===== config.mk =====
export PLATFORM = ihp-sg13g2
export DESIGN_NAME = pipeline_wb_skid_stage
export DESIGN_NICKNAME = d
export VERILOG_FILES = /design/src/rtl/pipeline_wb_skid_stage_pkg.sv /design/src/rtl/pipeline_wb_skid_stage_wb_fwd_match.sv /design/src/rtl/pipeline_wb_skid_stage.sv
export SDC_FILE = /design/constraint.sdc
export NUM_CORES = 1
export LEC_CHECK = 0
export BUFFER_PORTS_ARGS = -buffer_cell sg13g2_buf_2
export CORE_ASPECT_RATIO = 1.4
export CORE_MARGIN = 20
export CORE_UTILIZATION = 54
export DETAILED_ROUTE_END_ITERATION = 7
export PLACE_DENSITY = 0.89
export SLEW_MARGIN = 20
export SYNTH_ARGS = -nofsm -noshare
export SYNTH_HDL_FRONTEND = slang
export SYNTH_SLANG_ARGS = --single-unit

===== constraint.sdc =====
create_clock -name clk -period 1.2 [get_ports clk]
set_input_delay 0.24 -clock clk [delete_from_list [all_inputs] [get_ports clk]]
set_output_delay 0.24 -clock clk [all_outputs]
set_load 0.02 [all_outputs]

===== src/rtl/pipeline_wb_skid_stage_pkg.sv =====
// Shared widths and helpers for the writeback skid stage.
package pipeline_wb_skid_stage_pkg;

  // Default datapath widths of the writeback path.
  localparam int unsigned DSIZE_DEF = 16;
  localparam int unsigned ASIZE_DEF = 3;

  // Writeback record {wen, addr, data} at the default widths.
  localparam int unsigned WB_REC_W = 1 + ASIZE_DEF + DSIZE_DEF;

  // Record width for arbitrary widths.
  function automatic int unsigned wb_rec_w(input int unsigned asize, input int unsigned dsize);
    return 1 + asize + dsize;
  endfunction

endpackage


===== src/rtl/pipeline_wb_skid_stage_wb_fwd_match.sv =====
// One forwarding lookup: compares an address against the skid and main entries.
module pipeline_wb_skid_stage_wb_fwd_match #(
  parameter int unsigned DSIZE       = 16,
  parameter int unsigned ASIZE       = 3,
  parameter int unsigned ZERO_REG_EN = 1
) (
  input  logic [ASIZE-1:0] raddr,
  input  logic             s_valid,
  input  logic             s_wen,
  input  logic [ASIZE-1:0] s_addr,
  input  logic [DSIZE-1:0] s_data,
  input  logic             m_valid,
  input  logic             m_wen,
  input  logic [ASIZE-1:0] m_addr,
  input  logic [DSIZE-1:0] m_data,
  output logic             hit,
  output logic [DSIZE-1:0] data
);

  logic blocked;
  logic hit_s;
  logic hit_m;

  // Skid entry is younger than main, so it takes priority on a double hit.
  always_comb begin
    blocked = (ZERO_REG_EN != 0) && (raddr == '0);
    hit_s   = s_valid & s_wen & (s_addr == raddr) & ~blocked;
    hit_m   = m_valid & m_wen & (m_addr == raddr) & ~blocked;
    hit     = hit_s | hit_m;
    data    = '0;
    if (hit_s) begin
      data = s_data;
    end else if (hit_m) begin
      data = m_data;
    end
  end

endmodule


===== src/rtl/pipeline_wb_skid_stage.sv =====
// Writeback pipeline register with a 2-entry skid buffer, flush, r0 suppression
// and forwarding lookups into the held records.
module pipeline_wb_skid_stage
  import pipeline_wb_skid_stage_pkg::*;
#(
  parameter int unsigned DSIZE       = DSIZE_DEF,
  parameter int unsigned ASIZE       = ASIZE_DEF,
  parameter int unsigned NUM_FWD     = 2,
  parameter int unsigned ZERO_REG_EN = 1
) (
  input  logic                     clk,
  input  logic                     rst,
  input  logic                     in_valid,
  output logic                     in_ready,
  input  logic                     in_wen,
  input  logic [ASIZE-1:0]         in_addr,
  input  logic [DSIZE-1:0]         in_data,
  input  logic                     flush,
  output logic                     out_valid,
  input  logic                     out_ready,
  output logic                     out_wen,
  output logic [ASIZE-1:0]         out_addr,
  output logic [DSIZE-1:0]         out_data,
  input  logic [NUM_FWD*ASIZE-1:0] fwd_raddr,
  output logic [NUM_FWD-1:0]       fwd_hit,
  output logic [NUM_FWD*DSIZE-1:0] fwd_data
);

  localparam int unsigned RecW = wb_rec_w(ASIZE, DSIZE);

  // Record layout: {wen, addr, data}; stored wen is already r0-qualified.
  logic            m_valid_q, m_valid_d;
  logic [RecW-1:0] m_rec_q, m_rec_d;
  logic            s_valid_q, s_valid_d;
  logic [RecW-1:0] s_rec_q, s_rec_d;
  logic            in_ready_q, in_ready_d;

  logic            acc;
  logic            pop;
  logic            wen_eff;
  logic [RecW-1:0] in_rec;

  assign acc     = in_valid & in_ready_q;
  assign pop     = m_valid_q & out_ready;
  assign wen_eff = in_wen & ~((ZERO_REG_EN != 0) && (in_addr == '0));
  assign in_rec  = {wen_eff, in_addr, in_data};

  // Next-state for the main/skid pair; flush clears valids but keeps payloads.
  always_comb begin
    m_valid_d = m_valid_q;
    m_rec_d   = m_rec_q;
    s_valid_d = s_valid_q;
    s_rec_d   = s_rec_q;
    if (flush) begin
      m_valid_d = 1'b0;
      s_valid_d = 1'b0;
    end else if (!m_valid_q || pop) begin
      if (s_valid_q) begin
        m_valid_d = 1'b1;
        m_rec_d   = s_rec_q;
        s_valid_d = acc;
        if (acc) begin
          s_rec_d = in_rec;
        end
      end else begin
        m_valid_d = acc;
        if (acc) begin
          m_rec_d = in_rec;
        end
      end
    end else if (acc) begin
      s_valid_d = 1'b1;
      s_rec_d   = in_rec;
    end
    in_ready_d = ~s_valid_d;
  end

  // State registers with synchronous reset.
  always_ff @(posedge clk) begin
    if (rst) begin
      m_valid_q  <= 1'b0;
      m_rec_q    <= '0;
      s_valid_q  <= 1'b0;
      s_rec_q    <= '0;
      in_ready_q <= 1'b1;
    end else begin
      m_valid_q  <= m_valid_d;
      m_rec_q    <= m_rec_d;
      s_valid_q  <= s_valid_d;
      s_rec_q    <= s_rec_d;
      in_ready_q <= in_ready_d;
    end
  end

  // Output view of the main entry; wen is masked while nothing is presented.
  always_comb begin
    in_ready  = in_ready_q;
    out_valid = m_valid_q;
    out_wen   = m_valid_q & m_rec_q[RecW-1];
    out_addr  = m_rec_q[DSIZE +: ASIZE];
    out_data  = m_rec_q[DSIZE-1:0];
  end

  for (genvar k = 0; k < NUM_FWD; k++) begin : g_fwd
    pipeline_wb_skid_stage_wb_fwd_match #(
      .DSIZE       (DSIZE),
      .ASIZE       (ASIZE),
      .ZERO_REG_EN (ZERO_REG_EN)
    ) u_match (
      .raddr   (fwd_raddr[k*ASIZE +: ASIZE]),
      .s_valid (s_valid_q),
      .s_wen   (s_rec_q[RecW-1]),
      .s_addr  (s_rec_q[DSIZE +: ASIZE]),
      .s_data  (s_rec_q[DSIZE-1:0]),
      .m_valid (m_valid_q),
      .m_wen   (m_rec_q[RecW-1]),
      .m_addr  (m_rec_q[DSIZE +: ASIZE]),
      .m_data  (m_rec_q[DSIZE-1:0]),
      .hit     (fwd_hit[k]),
      .data    (fwd_data[k*DSIZE +: DSIZE])
    );
  end

endmodule


Word level (Yosys, flattened, before mapping)
Cells that the tools add are included.
Cells by class
  eq/ne operators: 5
  muxes and demuxes: 14
  bitwise gates (word level): 20
  reductions and logical operators: 9
Operator list (number)
  $mux W20: 5
  $mux W16: 4
  $and A1 B1 Y1: 13
  $eq A3 B3 Y1: 4
  $logic_not A3 Y1: 3
  $mux W1: 5
  $not A1 Y1: 5
  $reduce_and A3 Y1: 1
  $ne A2 B2 Y1 const B: 1
  $or A1 B1 Y1: 2
  $reduce_and A2 Y1: 1
  $reduce_bool A2 Y1: 1
  $reduce_or A2 Y1: 1
  $logic_not A1 Y1: 1
  $logic_or A1 B1 Y1: 1
Storage, ports and cells
  register bits: 43
  input port bits: 31
  output and inout bits: 56
  logic and storage cells: 53

Logic depth before layout (Yosys ltp)
Gate-level depths: netlist (run 1).
  word-level depth: 6
  gate-level depth with buffers: 8
  depth with buffers taken out: 4

Hierarchy
From an unflattened synthesis (run 1), not the netlist that was laid out.
Unflattened totals
  cells, all modules: 377
  area, all modules: 5688.1 µm²
By module, submodules not included
  pipeline_wb_skid_stage: times used 1, cells each 239, area an instance 4095.1 µm², sequential area each 2106.5 µm²
  pipeline_wb_skid_stage_wb_fwd_match: times used 2, cells each 69, area an instance 796.5 µm², sequential area each 0.0 µm²

Worst setup path after synthesis (run 1)
No wires, ideal clock.
  path type: register -> output
  from: reg m_valid_q (netlist: out_valid)
  to: out fwd_data[10]
  arrival time: 970 ps
  required time: 960 ps
  slack: -10 ps
  cell stages (with the launch flop): 7
  path buffers: 2
  cell sequence: dfrbpq_1 -> and2_1 -> nand4_1 -> buf_2 -> buf_4 -> nor3_1 -> mux2_1
On the way
  cells in the longest elaborated chain, start to end: 5
RTL lines
  start, declared: RTL line pipeline_wb_skid_stage.sv:32  | logic m_valid_q, m_valid_d;
  start signal, assigned: RTL line pipeline_wb_skid_stage.sv:87  | m_valid_q <= m_valid_d;
  $and A1 B1 Y1
  named net out_wen: RTL line pipeline_wb_skid_stage.sv:21  | output logic out_wen,
  $and A1 B1 Y1 (2 in series): RTL line pipeline_wb_skid_stage_wb_fwd_match.sv:28  | hit_m = m_valid & m_wen & (m_addr == raddr) & ~blocked;
  $mux W16: RTL line pipeline_wb_skid_stage_wb_fwd_match.sv:33  | end else if (hit_m) begin
  $mux W16: RTL line pipeline_wb_skid_stage_wb_fwd_match.sv:31  | if (hit_s) begin
  end, declared: RTL line pipeline_wb_skid_stage.sv:26  | output logic [NUM_FWD*DSIZE-1:0] fwd_data
The timed path passes the listed nets, and every way through them passes these cells.

Worst setup path in the final report (run 1)
  from: reg s_rec_q[18]
  to: out fwd_data[1]
On the way
  cells in the longest elaborated chain, start to end: 4
RTL lines
  start, declared: RTL line pipeline_wb_skid_stage.sv:35  | logic [RecW-1:0] s_rec_q, s_rec_d;
  start signal, assigned: RTL line pipeline_wb_skid_stage.sv:90  | s_rec_q <= s_rec_d;
  $eq A3 B3 Y1: RTL line pipeline_wb_skid_stage_wb_fwd_match.sv:27  | hit_s = s_valid & s_wen & (s_addr == raddr) & ~blocked;
  $and A1 B1 Y1 (2 in series): RTL line pipeline_wb_skid_stage_wb_fwd_match.sv:27
  $mux W16: RTL line pipeline_wb_skid_stage_wb_fwd_match.sv:31
No other way between the ends.

==> reports/metrics.yaml, run 1 <==
power_and_ir_drop:
  power.share.combinational_pct: 13.2
  p_seq_share_pct: 65.7
  clkPwrFrac_pct: 21.1
  internal-power_mw: 2.44
  powerDensity_mw_per_mm2: 404
  p_leak_nw: 189
  vdd_drop_max_v: 0.00602
  p_sw_share_pct: 20.6
  p_switching_mw: 0.635
status:
  violations: "setup timing"
  status: "finished, violations left"
routing:
  wl_per_cell_microns: 30.2
  vias: 3302
  drc: 0
  dr.pass1.iters: 5
  wirelength_microns: 15700
  drtAntennaViolNets: 0
  post_drt_via_cell_ratio: 6.34
  drtIter0Drc: 322
setup_path:
  r2r_slack_ns: 0.07
  crit_arrival_ns: 1.31
  start_kind: "flip-flop"
  crit_type: "flip-flop to output pin"
  crit_top_cell: "buf_4"
  cp_slowest_cell: "dfrbpq_2"
  path_cells: "buf_1 -> xnor2_1 -> nand4_1 -> buf_4 -> buf_4 -> buf_16 -> mux2_1 -> buf_2"
  cp-end-kind: "output pin"
  critical-path-max-stage-delay_ns: 0.22
  cp.required_ns: 0.96
  path_max_fanout: 8
sta:
  worst_pin_slew_ns: 0.256
  fmaxAchievable_ghz: 0.647
  rsz0062_at_grt: "true"
  finalSetupViolCount: 34
  slew-limit-headroom_pct: 89.8
  drv_slew: 0
  clock_skew_ns: 0.00648
  fin_ws_ns: -0.346
  fin_setup_tns_ns: -10.39
  drv_fanout: 0
  post-route-min-period_ns: 1.55
  hold_viol: 0
  finalCritPeriodShare_pct: 129
grt:
  grt_max_degree: 9
  antenna_found_initial: 0
  grt_pass1_wl_microns: 21800
  grt_pass1_vias: 2953
  track_usage_pct: 10.3
  grt-ovfl-total: 0
cts:
  clock_sinks: 43
  cts_root_buffer: "buf_4"
  clk_pin_slew_ns: 0.05
  max-clock-path-buffers: 2
  cts_tree: "built"
  h-tree-depth: 3
  ctsHoldBuffers: 0
  cts_buffers: 9
  clkLatencyLatePin_ns: 0.23
placed_design:
  place.gp.congestion: 0.551
  dp_slack_ns: -0.301
  io_buffers: 86
  dp_hpwl_microns: 10300
  place_inst: 493
final_layout:
  multi_input_area_sq_mm: 0.00286
  drive_gt1_share_pct: 32.8
  antennaDiodeCount: 0
  area_growth_pct: 46.1
  layout.cells.non_filler: 521
  nets: 549
  seqCellArea_sq_mm: 0.00211
  nFillCells: 306
synthesis:
  ys_types: 25
  syn_area_sq_mm: 0.00521
  synth_warnings: 1
  synth_cells: 341
  synth_seq_cells: 43
  ys_seq_area_share_pct: 40.4
  postSynthAreaPerCell_sq_um: 15.3
die:
  taps: 0
  dieArea_sq_mm: 0.0192
  core_area_sq_mm: 0.00936
  fp.dieW_microns: 123
  io_pins: 87
  std_cell_rows: 30
  fp.dieH_microns: 156
  start_util_pct: 55.7
job:
  maxCapViolations: 0
worst_hold_path:
  min_path_type: "input pin to flip-flop"
logic make-up after synthesis:
kind of cell	share of synthesized area (%)
simple gates	24.2
mux	17.7
buf+inv	8.91
flops	40.4
compound gates	6.37
xor+xnor	2.23
other cells	0.139
worst paths after layout:
kind          startpoint     endpoint  depth (start not counted)
min reg2reg   s_rec_q[1]   s_rec_q[1]                          2
min          in_data[10]  s_rec_q[10]                          3
max          s_rec_q[18]  fwd_data[1]                          8
max reg2reg    out_valid   m_rec_q[1]                          8
cell usage in the layout, fill, tap and decap left out, drive strengths merged:
cell / Yosys / routed
buf: 28 / 161
nor3: 56 / 56
mux2: 51 / 51
tiehi: 1 / 43
dfrbpq: 43 / 43
nand2: 42 / 42
nor2: 41 / 41
a21oi: 29 / 29
inv: 22 / 27
xnor2: 8 / 8
o21ai: 5 / 5
nand4: 4 / 4
nand2b: 3 / 3
nand3b: 2 / 2
or3: 2 / 2
and2: 1 / 1
or2: 1 / 1
a21o: 1 / 1
nor2b: 1 / 1
flip-flops by register name, indices dropped and copies added, names as in the netlist:
signal     cells
m_rec_q       20
s_rec_q       20
in_ready       1
out_valid      1
s_valid_q      1
layout make-up:
type                       instances  area share (%)
clock buffer                       9            1.71
clock inverter                     5           0.357
inverter                          22            1.57
multi-input combinational        247            37.5
sequential                        43            27.7
tie                               43            4.10
timing repair buffer             152            27.0
stage by stage:
stage	instance area [sq um]	util (%)	power [mW]	hold WS, ns
2_1_floorplan	5520	-	2.22	0.297
3_3_place_gp	6530	69.7	2.37	0.309
3_5_place_dp	6530	69.8	2.38	0.317
4_1_cts	7240	77.3	3.02	0.167
5_1_grt	7620	81.4	3.14	0.167
6_report	7620	81.4	3.08	0.188
metal layers:
metal / wire [microns] / vias up / global-route usage (%)
Metal2: 8520 / 1581 / 31.2
Metal4: 1640 / 4 / 0.453
Metal5: 11 / - / 0
Metal1: - / 1488 / -
Metal3: 5570 / 229 / 12.6
Yosys cell counts:
cell / n / area share [%]
nor3_1: 56 / 9.7
a21oi_1: 27 / 4.7
nand3b_1: 2 / 0.49
buf_1: 13 / 1.8
or2_1: 1 / 0.17
buf_4: 5 / 1.4
nand4_1: 4 / 0.84
buf_16: 2 / 1.7
buf_8: 1 / 0.45
and2_1: 1 / 0.17
mux2_1: 51 / 18
nand2_1: 41 / 5.7
tiehi: 1 / 0.14
nand2_2: 1 / 0.21
dfrbpq_1: 43 / 40
or3_1: 2 / 0.49
nand2b_1: 3 / 0.52
a21o_1: 1 / 0.24
a21oi_2: 2 / 0.56
nor2_1: 41 / 5.7
buf_2: 7 / 1.2
inv_1: 22 / 2.3
o21ai_1: 5 / 0.87
xnor2_1: 8 / 2.2
nor2b_1: 1 / 0.17
worst max-delay path: cells and delay by family, from the launching register on:
| family | cells | cell delay, ns |
|---|---|---|
| XOR/XNOR | 1 | 0.09 |
| buffers and inverters | 5 | 0.48 |
| flip-flops | 1 | 0.22 |
| multiplexers | 1 | 0.13 |
| AND/OR/NAND/NOR | 1 | 0.14 |
power by group through the flow:
stage	registers (mW)	logic (mW)	clock network [mW]
final	2.02	0.408	0.648
after global routing	2.02	0.436	0.685
after CTS	2.02	0.367	0.634
after detailed placement	2.04	0.342	0
after global placement	2.04	0.330	0
after floorplan	2.06	0.158	0
timing repair:
action	CTS	global route
endpoints found under the setup margin	34	54
setup buffers	6	8
resized for setup	51	37
pin swaps	4	7
No activity file was read; power rests on OpenSTA's default activity.
==> run 2: changes to the inputs <==
--- a/config.mk
+++ b/config.mk
@@ -11,6 +11,7 @@
 export CORE_UTILIZATION = 54
 export DETAILED_ROUTE_END_ITERATION = 7
 export PLACE_DENSITY = 0.89
+export REMOVE_ABC_BUFFERS = 1
 export SLEW_MARGIN = 20
 export SYNTH_ARGS = -nofsm -noshare
 export SYNTH_HDL_FRONTEND = slang
==> reports/metrics.yaml, run 2 (synthesized netlist as in run 1, its figures left out) <==
routing:
  drc: 0  # unchanged
  dr.pass1.iters: 4  # was 5
  wl_per_cell_microns: 33.0  # was 30.2 microns
  drtAntennaViolNets: 0  # unchanged
  post_drt_via_cell_ratio: 6.65  # was 6.34
  vias: 3522  # was 3302
  drtIter0Drc: 421  # was 322
  wirelength_microns: 17500  # was 15700 microns
cts:
  cts_root_buffer: "buf_4"  # unchanged
  ctsHoldBuffers: 0  # unchanged
  clkLatencyLatePin_ns: 0.25  # was 0.23 ns
  h-tree-depth: 3  # unchanged
  clk_pin_slew_ns: 0.06  # was 0.05 ns
  cts_tree: "built"  # unchanged
  max-clock-path-buffers: 2  # unchanged
  cts_buffers: 9  # unchanged
  clock_sinks: 43  # unchanged
setup_path:
  start_kind: "flip-flop"  # unchanged
  cp.required_ns: 0.96  # about the same
  cp_slowest_cell: "dfrbpq_2"  # unchanged
  crit_arrival_ns: 1.33  # was 1.31 ns
  cp-end-kind: "output pin"  # unchanged
  crit_top_cell: "buf_8"  # was buf_4
  crit_buf_inv: 3  # was 5
  crit_family: "simple AND/OR/NAND/NOR gates"  # was buffers and inverters
  path_max_fanout: 8  # unchanged
  path_cells: "and2_2 -> nand4_1 -> buf_4 -> buf_8 -> nor3_1 -> mux2_1 -> buf_8"  # was buf_1 -> xnor2_1 -> nand4_1 -> buf_4 -> buf_4 -> buf_16 -> mux2_1 -> buf_2
  crit_type: "flip-flop to output pin"  # unchanged
  critical-path-max-stage-delay_ns: 0.20  # was 0.22 ns
grt:
  grt_pass1_vias: 3158  # was 2953
  grt-ovfl-total: 0  # unchanged
  grt_pass1_wl_microns: 23700  # was 21800 microns
  grt_max_degree: 9  # unchanged
  antenna_found_initial: 0  # unchanged
  track_usage_pct: 11.4  # was 10.3%
die:
  fp.dieH_microns: 156  # unchanged
  core_area_sq_mm: 0.00936  # unchanged
  start_util_pct: 55.7  # unchanged
  io_pins: 87  # unchanged
  dieArea_sq_mm: 0.0192  # unchanged
  std_cell_rows: 30  # unchanged
  taps: 0  # unchanged
  fp.dieW_microns: 123  # unchanged
sta:
  post-route-min-period_ns: 1.57  # was 1.55 ns
  hold_viol: 0  # unchanged
  slew-limit-headroom_pct: 91.7  # was 89.8%
  drv_slew: 0  # unchanged
  finalSetupViolCount: 34  # unchanged
  clock_skew_ns: 0.0117  # was 0.00648 ns
  fmaxAchievable_ghz: 0.636  # was 0.647 GHz
  worst_pin_slew_ns: 0.209  # was 0.256 ns
  rsz0062_at_grt: "true"  # unchanged
  finalCritPeriodShare_pct: 131  # was 129%
  fin_ws_ns: -0.373  # was -0.346 ns
  drv_fanout: 0  # unchanged
worst_hold_path:
  min_path_type: "input pin to flip-flop"  # unchanged
placed_design:
  dp_hpwl_microns: 10300  # about the same
  place_inst: 494  # was 493
  io_buffers: 86  # unchanged
  place.gp.congestion: 0.563  # was 0.551
  dp_slack_ns: -0.176  # was -0.301 ns
final_layout:
  area_growth_pct: 47.6  # was 46.1%
  largestRegisters: "m_rec_q (20), s_rec_q (20)"  # unchanged
  nFillCells: 303  # was 306
  drive_gt1_share_pct: 32.6  # was 32.8%
  antennaDiodeCount: 0  # unchanged
  layout_common_cells: "67 x buf_2, 50 x mux2_1, 44 x buf_1"  # was 66 x buf_2, 48 x mux2_1, 43 x tiehi
  layout.cells.non_filler: 530  # was 521
  final_common_cell: "buf_2"  # unchanged
  nets: 558  # was 549
power_and_ir_drop:
  vdd_drop_max_v: 0.00335  # was 0.00602 V
  powerDensity_mw_per_mm2: 407  # was 404 mW/mm^2
  p_leak_nw: 184  # was 189 nW
job:
  maxCapViolations: 0  # unchanged
status:
  status: "finished, violations left"  # unchanged
  violations: "setup timing"  # unchanged
-- run 2: metal layers --
| layer | wire, microns | global-route usage [%] |
|---|---|---|
| Metal2 | 8890 | 33.7 |
| Metal3 | 5710 | 12.7 |
| Metal4 | 2800 | 2.64 |
| Metal5 | 92 | 0 |
-- run 2: final timing paths --
path | startpoint | slack (ns) | to | cells after the start
worst max register to register | out_valid | 0.06 | m_rec_q[1] | 6
worst min-delay path | flush | 0.16 | out_valid | 2
worst max-delay path | m_rec_q[19] | -0.37 | fwd_data[8] | 7
worst min register to register | s_rec_q[19] | 0.33 | s_rec_q[19] | 2
-- run 2: worst register-to-register path, stage delays in order (launching register included) --
cell and delay, ns:
dfrbpq_2 0.20, buf_1 0.09, nor2b_1 0.15, or3_2 0.21, buf_4 0.16, nor2_1 0.07
nor3_1 0.13
-- run 2: timing repair --
action,CTS,global route
setup buffers,10,13
setup endpoints to repair,34,57
endpoints found under the hold margin,0,0
gates resized for setup,68,25
gates cloned,0,0
pin swaps,8,4
-- run 2: layout make-up --
type	count	area, sq um	share of cell area [%]
Tie cell	43	312	4.05
Sequential cell	43	2120	27.6
Multi-Input combinational cell	247	2870	37.3
Inverter	22	120	1.56
Clock inverter	5	27.2	0.354
Timing Repair Buffer	161	2120	27.5
Clock buffer	9	131	1.70
-- run 2: where the power goes --
group | total [mW] | internal, mW | switching (mW)
combinational | 0.427 | 0.170 | 0.258
sequential | 2.03 | 1.99 | 0.0349
clock | 0.675 | 0.289 | 0.386
-- run 2: per-stage QoR --
| step | hold WS (ns) | area, sq um | util [%] | total power [mW] | TNS, ns |
|---|---|---|---|---|---|
| final | 0.163 | 7700 | 82.2 | 3.13 | -11.30 |
| after global routing | 0.154 | 7700 | 82.2 | 3.20 | -14.31 |
| after CTS | 0.157 | 7410 | 79.1 | 3.03 | -8.16 |
| after detailed placement | 0.317 | 6540 | 69.9 | 2.39 | -4.98 |
| after global placement | 0.310 | 6540 | 69.9 | 2.37 | -4.68 |
| after floorplan | 0.290 | 5170 | - | 2.20 | -37.99 |
==> run 3: changes to the inputs <==
--- a/config.mk
+++ b/config.mk
@@ -8,11 +8,12 @@
 export BUFFER_PORTS_ARGS = -buffer_cell sg13g2_buf_2
 export CORE_ASPECT_RATIO = 1.4
 export CORE_MARGIN = 20
-export CORE_UTILIZATION = 54
+export CORE_UTILIZATION = 55
 export DETAILED_ROUTE_END_ITERATION = 7
 export PLACE_DENSITY = 0.89
 export REMOVE_ABC_BUFFERS = 1
 export SLEW_MARGIN = 20
 export SYNTH_ARGS = -nofsm -noshare
 export SYNTH_HDL_FRONTEND = slang
+export SYNTH_HIERARCHICAL = 1
 export SYNTH_SLANG_ARGS = --single-unit
==> reports/metrics.yaml, run 3 <==
synthesis:
  ys_seq_area_share_pct: 37.0  # was 40.4%
  synth_top_area_share_pct: 37.0  # was 40.4%
  syn_area_sq_mm: 0.00569  # was 0.00521 sq mm
  ys_top_cells_by_count: "43 x dfrbpq_1, 43 x nor3_1, 41 x nand2_1"  # was 56 x nor3_1, 51 x mux2_1, 43 x dfrbpq_1
  synth_seq_cells: 43  # unchanged
  synth.largest_area_cell: "dfrbpq_1"  # unchanged
  synth_warnings: 5  # was 1
  synth_cells: 377  # was 341
  postSynthAreaPerCell_sq_um: 15.1  # was 15.3 sq um
  synth-main-ff-cell: "dfrbpq_1"  # unchanged
  ys_top_cells_by_area: "dfrbpq_1 37%, mux2_1 12%, nor3_1 6.9%"  # was dfrbpq_1 40%, mux2_1 18%, nor3_1 9.7%
  ys_types: 29  # was 25
cts:
  clock_sinks: 43  # unchanged
  cts_tree: "built"  # unchanged
  cts_root_buffer: "buf_4"  # unchanged
  cts_buffers: 9  # unchanged
  ctsHoldBuffers: 0  # unchanged
  max-clock-path-buffers: 2  # unchanged
  clk_pin_slew_ns: 0.05  # was 0.06 ns
  h-tree-depth: 3  # unchanged
  clkLatencyLatePin_ns: 0.24  # was 0.25 ns
final_layout:
  final_common_cell: "buf_2"  # unchanged
  largestRegisters: "m_rec_q (20), s_rec_q (20)"  # unchanged
  layout.cells.non_filler: 530  # unchanged
  nFillCells: 387  # was 303
  area_growth_pct: 32.8  # was 47.6%
  drive_gt1_share_pct: 33.4  # was 32.6%
  nets: 558  # unchanged
  layout_common_cells: "68 x buf_2, 43 x inv_1, 43 x tiehi"  # was 67 x buf_2, 50 x mux2_1, 44 x buf_1
  antennaDiodeCount: 0  # unchanged
setup_path:
  crit_type: "flip-flop to output pin"  # unchanged
  crit_family: "simple AND/OR/NAND/NOR gates"  # unchanged
  r2r_slack_ns: 0.05  # was 0.06 ns
  cp-end-kind: "output pin"  # unchanged
  worstReg2RegStart: "s_valid_q"  # was out_valid
  ff2ff_path_depth: 6  # unchanged
  crit_buf_inv: 2  # was 3
  start_kind: "flip-flop"  # unchanged
  crit_arrival_ns: 1.24  # was 1.33 ns
  cp.required_ns: 0.96  # about the same
  path_max_fanout: 8  # unchanged
  cp_slowest_cell: "dfrbpq_2"  # unchanged
  r2r-end: "s_rec_q[5]"  # was m_rec_q[1]
  critical-path-max-stage-delay_ns: 0.22  # was 0.20 ns
  path_cells: "xnor2_1 -> nand4_1 -> buf_2 -> nor3_1 -> mux2_1 -> buf_8"  # was and2_2 -> nand4_1 -> buf_4 -> buf_8 -> nor3_1 -> mux2_1 -> buf_8
die:
  core_area_sq_mm: 0.0100  # was 0.00936 sq mm
  io_pins: 87  # unchanged
  fp.dieH_microns: 160  # was 156 microns
  taps: 0  # unchanged
  start_util_pct: 56.8  # was 55.7%
  std_cell_rows: 31  # was 30
  fp.dieW_microns: 126  # was 123 microns
  dieArea_sq_mm: 0.0202  # was 0.0192 sq mm
sta:
  fin_ws_ns: -0.277  # was -0.373 ns
  hold_viol: 0  # unchanged
  hold-worst-slack_ns: 0.183  # was 0.163 ns
  drv_fanout: 0  # unchanged
  slew-limit-headroom_pct: 89.0  # was 91.7%
  clock_skew_ns: 0.00533  # was 0.0117 ns
  finalCritPeriodShare_pct: 123  # was 131%
  rsz0062_at_grt: "true"  # unchanged
  post-route-min-period_ns: 1.48  # was 1.57 ns
  fmaxAchievable_ghz: 0.677  # was 0.636 GHz
  finalSetupViolCount: 34  # unchanged
  worst_pin_slew_ns: 0.275  # was 0.209 ns
  drv_slew: 0  # unchanged
  fin_setup_tns_ns: -8.47  # was -11.30 ns
routing:
  drtIter0Drc: 149  # was 421
  drtAntennaViolNets: 0  # unchanged
  vias: 3022  # was 3522
  wirelength_microns: 14000  # was 17500 microns
  dr.pass1.iters: 4  # unchanged
  post_drt_via_cell_ratio: 5.70  # was 6.65
  wl_per_cell_microns: 26.4  # was 33.0 microns
  drc: 0  # unchanged
job:
  maxCapViolations: 0  # unchanged
worst_hold_path:
  min_path_type: "input pin to flip-flop"  # unchanged
  whs_endpoint: "s_rec_q[9]"  # was out_valid
  hold_depth: 3  # was 2
  hold_start: "in_data[9]"  # was flush
power_and_ir_drop:
  vdd_drop_max_v: 0.00337  # was 0.00335 V
  total_power_mw: 3.05  # was 3.13 mW
  p_leak_nw: 227  # was 184 nW
  powerDensity_mw_per_mm2: 404  # was 407 mW/mm^2
placed_design:
  io_buffers: 86  # unchanged
  place_inst: 509  # was 494
  place.gp.congestion: 0.503  # was 0.563
  dp_hpwl_microns: 10500  # was 10300 microns
status:
  violations: "setup timing"  # unchanged
  status: "finished, violations left"  # unchanged
grt:
  track_usage_pct: 9.35  # was 11.4%
  grt_pass1_vias: 2871  # was 3158
  grt_max_degree: 9  # unchanged
  grt-ovfl-total: 0  # unchanged
  antenna_found_initial: 0  # unchanged
  grt_pass1_wl_microns: 20800  # was 23700 microns
[run 3: layout make-up]
type                       count  area, sq um  share of cell area (%)
multi-input combinational    250         2890                    38.3
sequential                    43         2110                    28.0
timing repair buffer         142         1870                    24.7
tie                           43          312                    4.13
inverter                      38          207                    2.74
clock buffer                   9          131                    1.73
clock inverter                 5         27.2                   0.360
[run 3: metrics by stage]
step | setup slack [ns] | instance area [sq um] | utilization [%]
global placement | -0.191 | 6720 | 67.2
detailed placement | -0.209 | 6720 | 67.2
global route | -0.375 | 7550 | 75.4
floorplan | -0.645 | 5450 | -
finish | -0.277 | 7550 | 75.4
CTS | -0.273 | 7380 | 73.7
[run 3: worst max-delay path by stage]
stage | from | to | slack, ns | cells past startpoint
finish | m_rec_q[17] | fwd_data[12] | -0.28 | 6
global route | s_rec_q[16] | fwd_data[14] | -0.38 | 7
CTS | s_rec_q[18] | fwd_data[22] | -0.27 | 7
detailed placement | fwd_raddr[5] | fwd_data[18] | -0.21 | 7
global placement | fwd_raddr[2] | fwd_data[6] | -0.19 | 7
floorplan | s_valid_q | fwd_data[0] | -0.65 | 3
[run 3: worst reg2reg max path, delay by kind of cell, from the launching register on]
kind	cells	stage delay, ns
buffers and inverters	3	0.39
AO/OA/AOI/OAI	2	0.29
flip-flops	1	0.21
AND/OR/NAND/NOR	1	0.12
[run 3: what timing repair did]
item | in CTS | in global routing
pin swaps | 8 | 1
resized for setup | 41 | 17
setup buffers | 8 | 1
endpoints found under the setup margin | 34 | 54
[run 3: logic make-up (layout without fill, tap and decap cells)]
group           after synthesis  count (layout)  synth area share [%]
simple gates                158             158                  25.1
buf+inv                      83             194                  13.2
mux                          51              51                  16.7
flops                        43              43                  37.0
compound gates               33              33                  5.71
xor+xnor                      8               8                  2.04
other cells                   1              43                 0.128
[run 3: power by group]
group | internal, mW | switching [mW] | total, mW
Sequential | 1.99 | 0.0345 | 2.03
Combinational | 0.167 | 0.224 | 0.391
Clock | 0.288 | 0.344 | 0.632
Total | 2.45 | 0.602 | 3.05
[run 3: layer usage]
layer,vias up,wire [microns],track usage [%]
Metal3,126,4870,11.5
Metal4,0,752,0.115
Metal5,-,0,0
Metal2,1385,8360,27.8
Metal1,1511,-,-
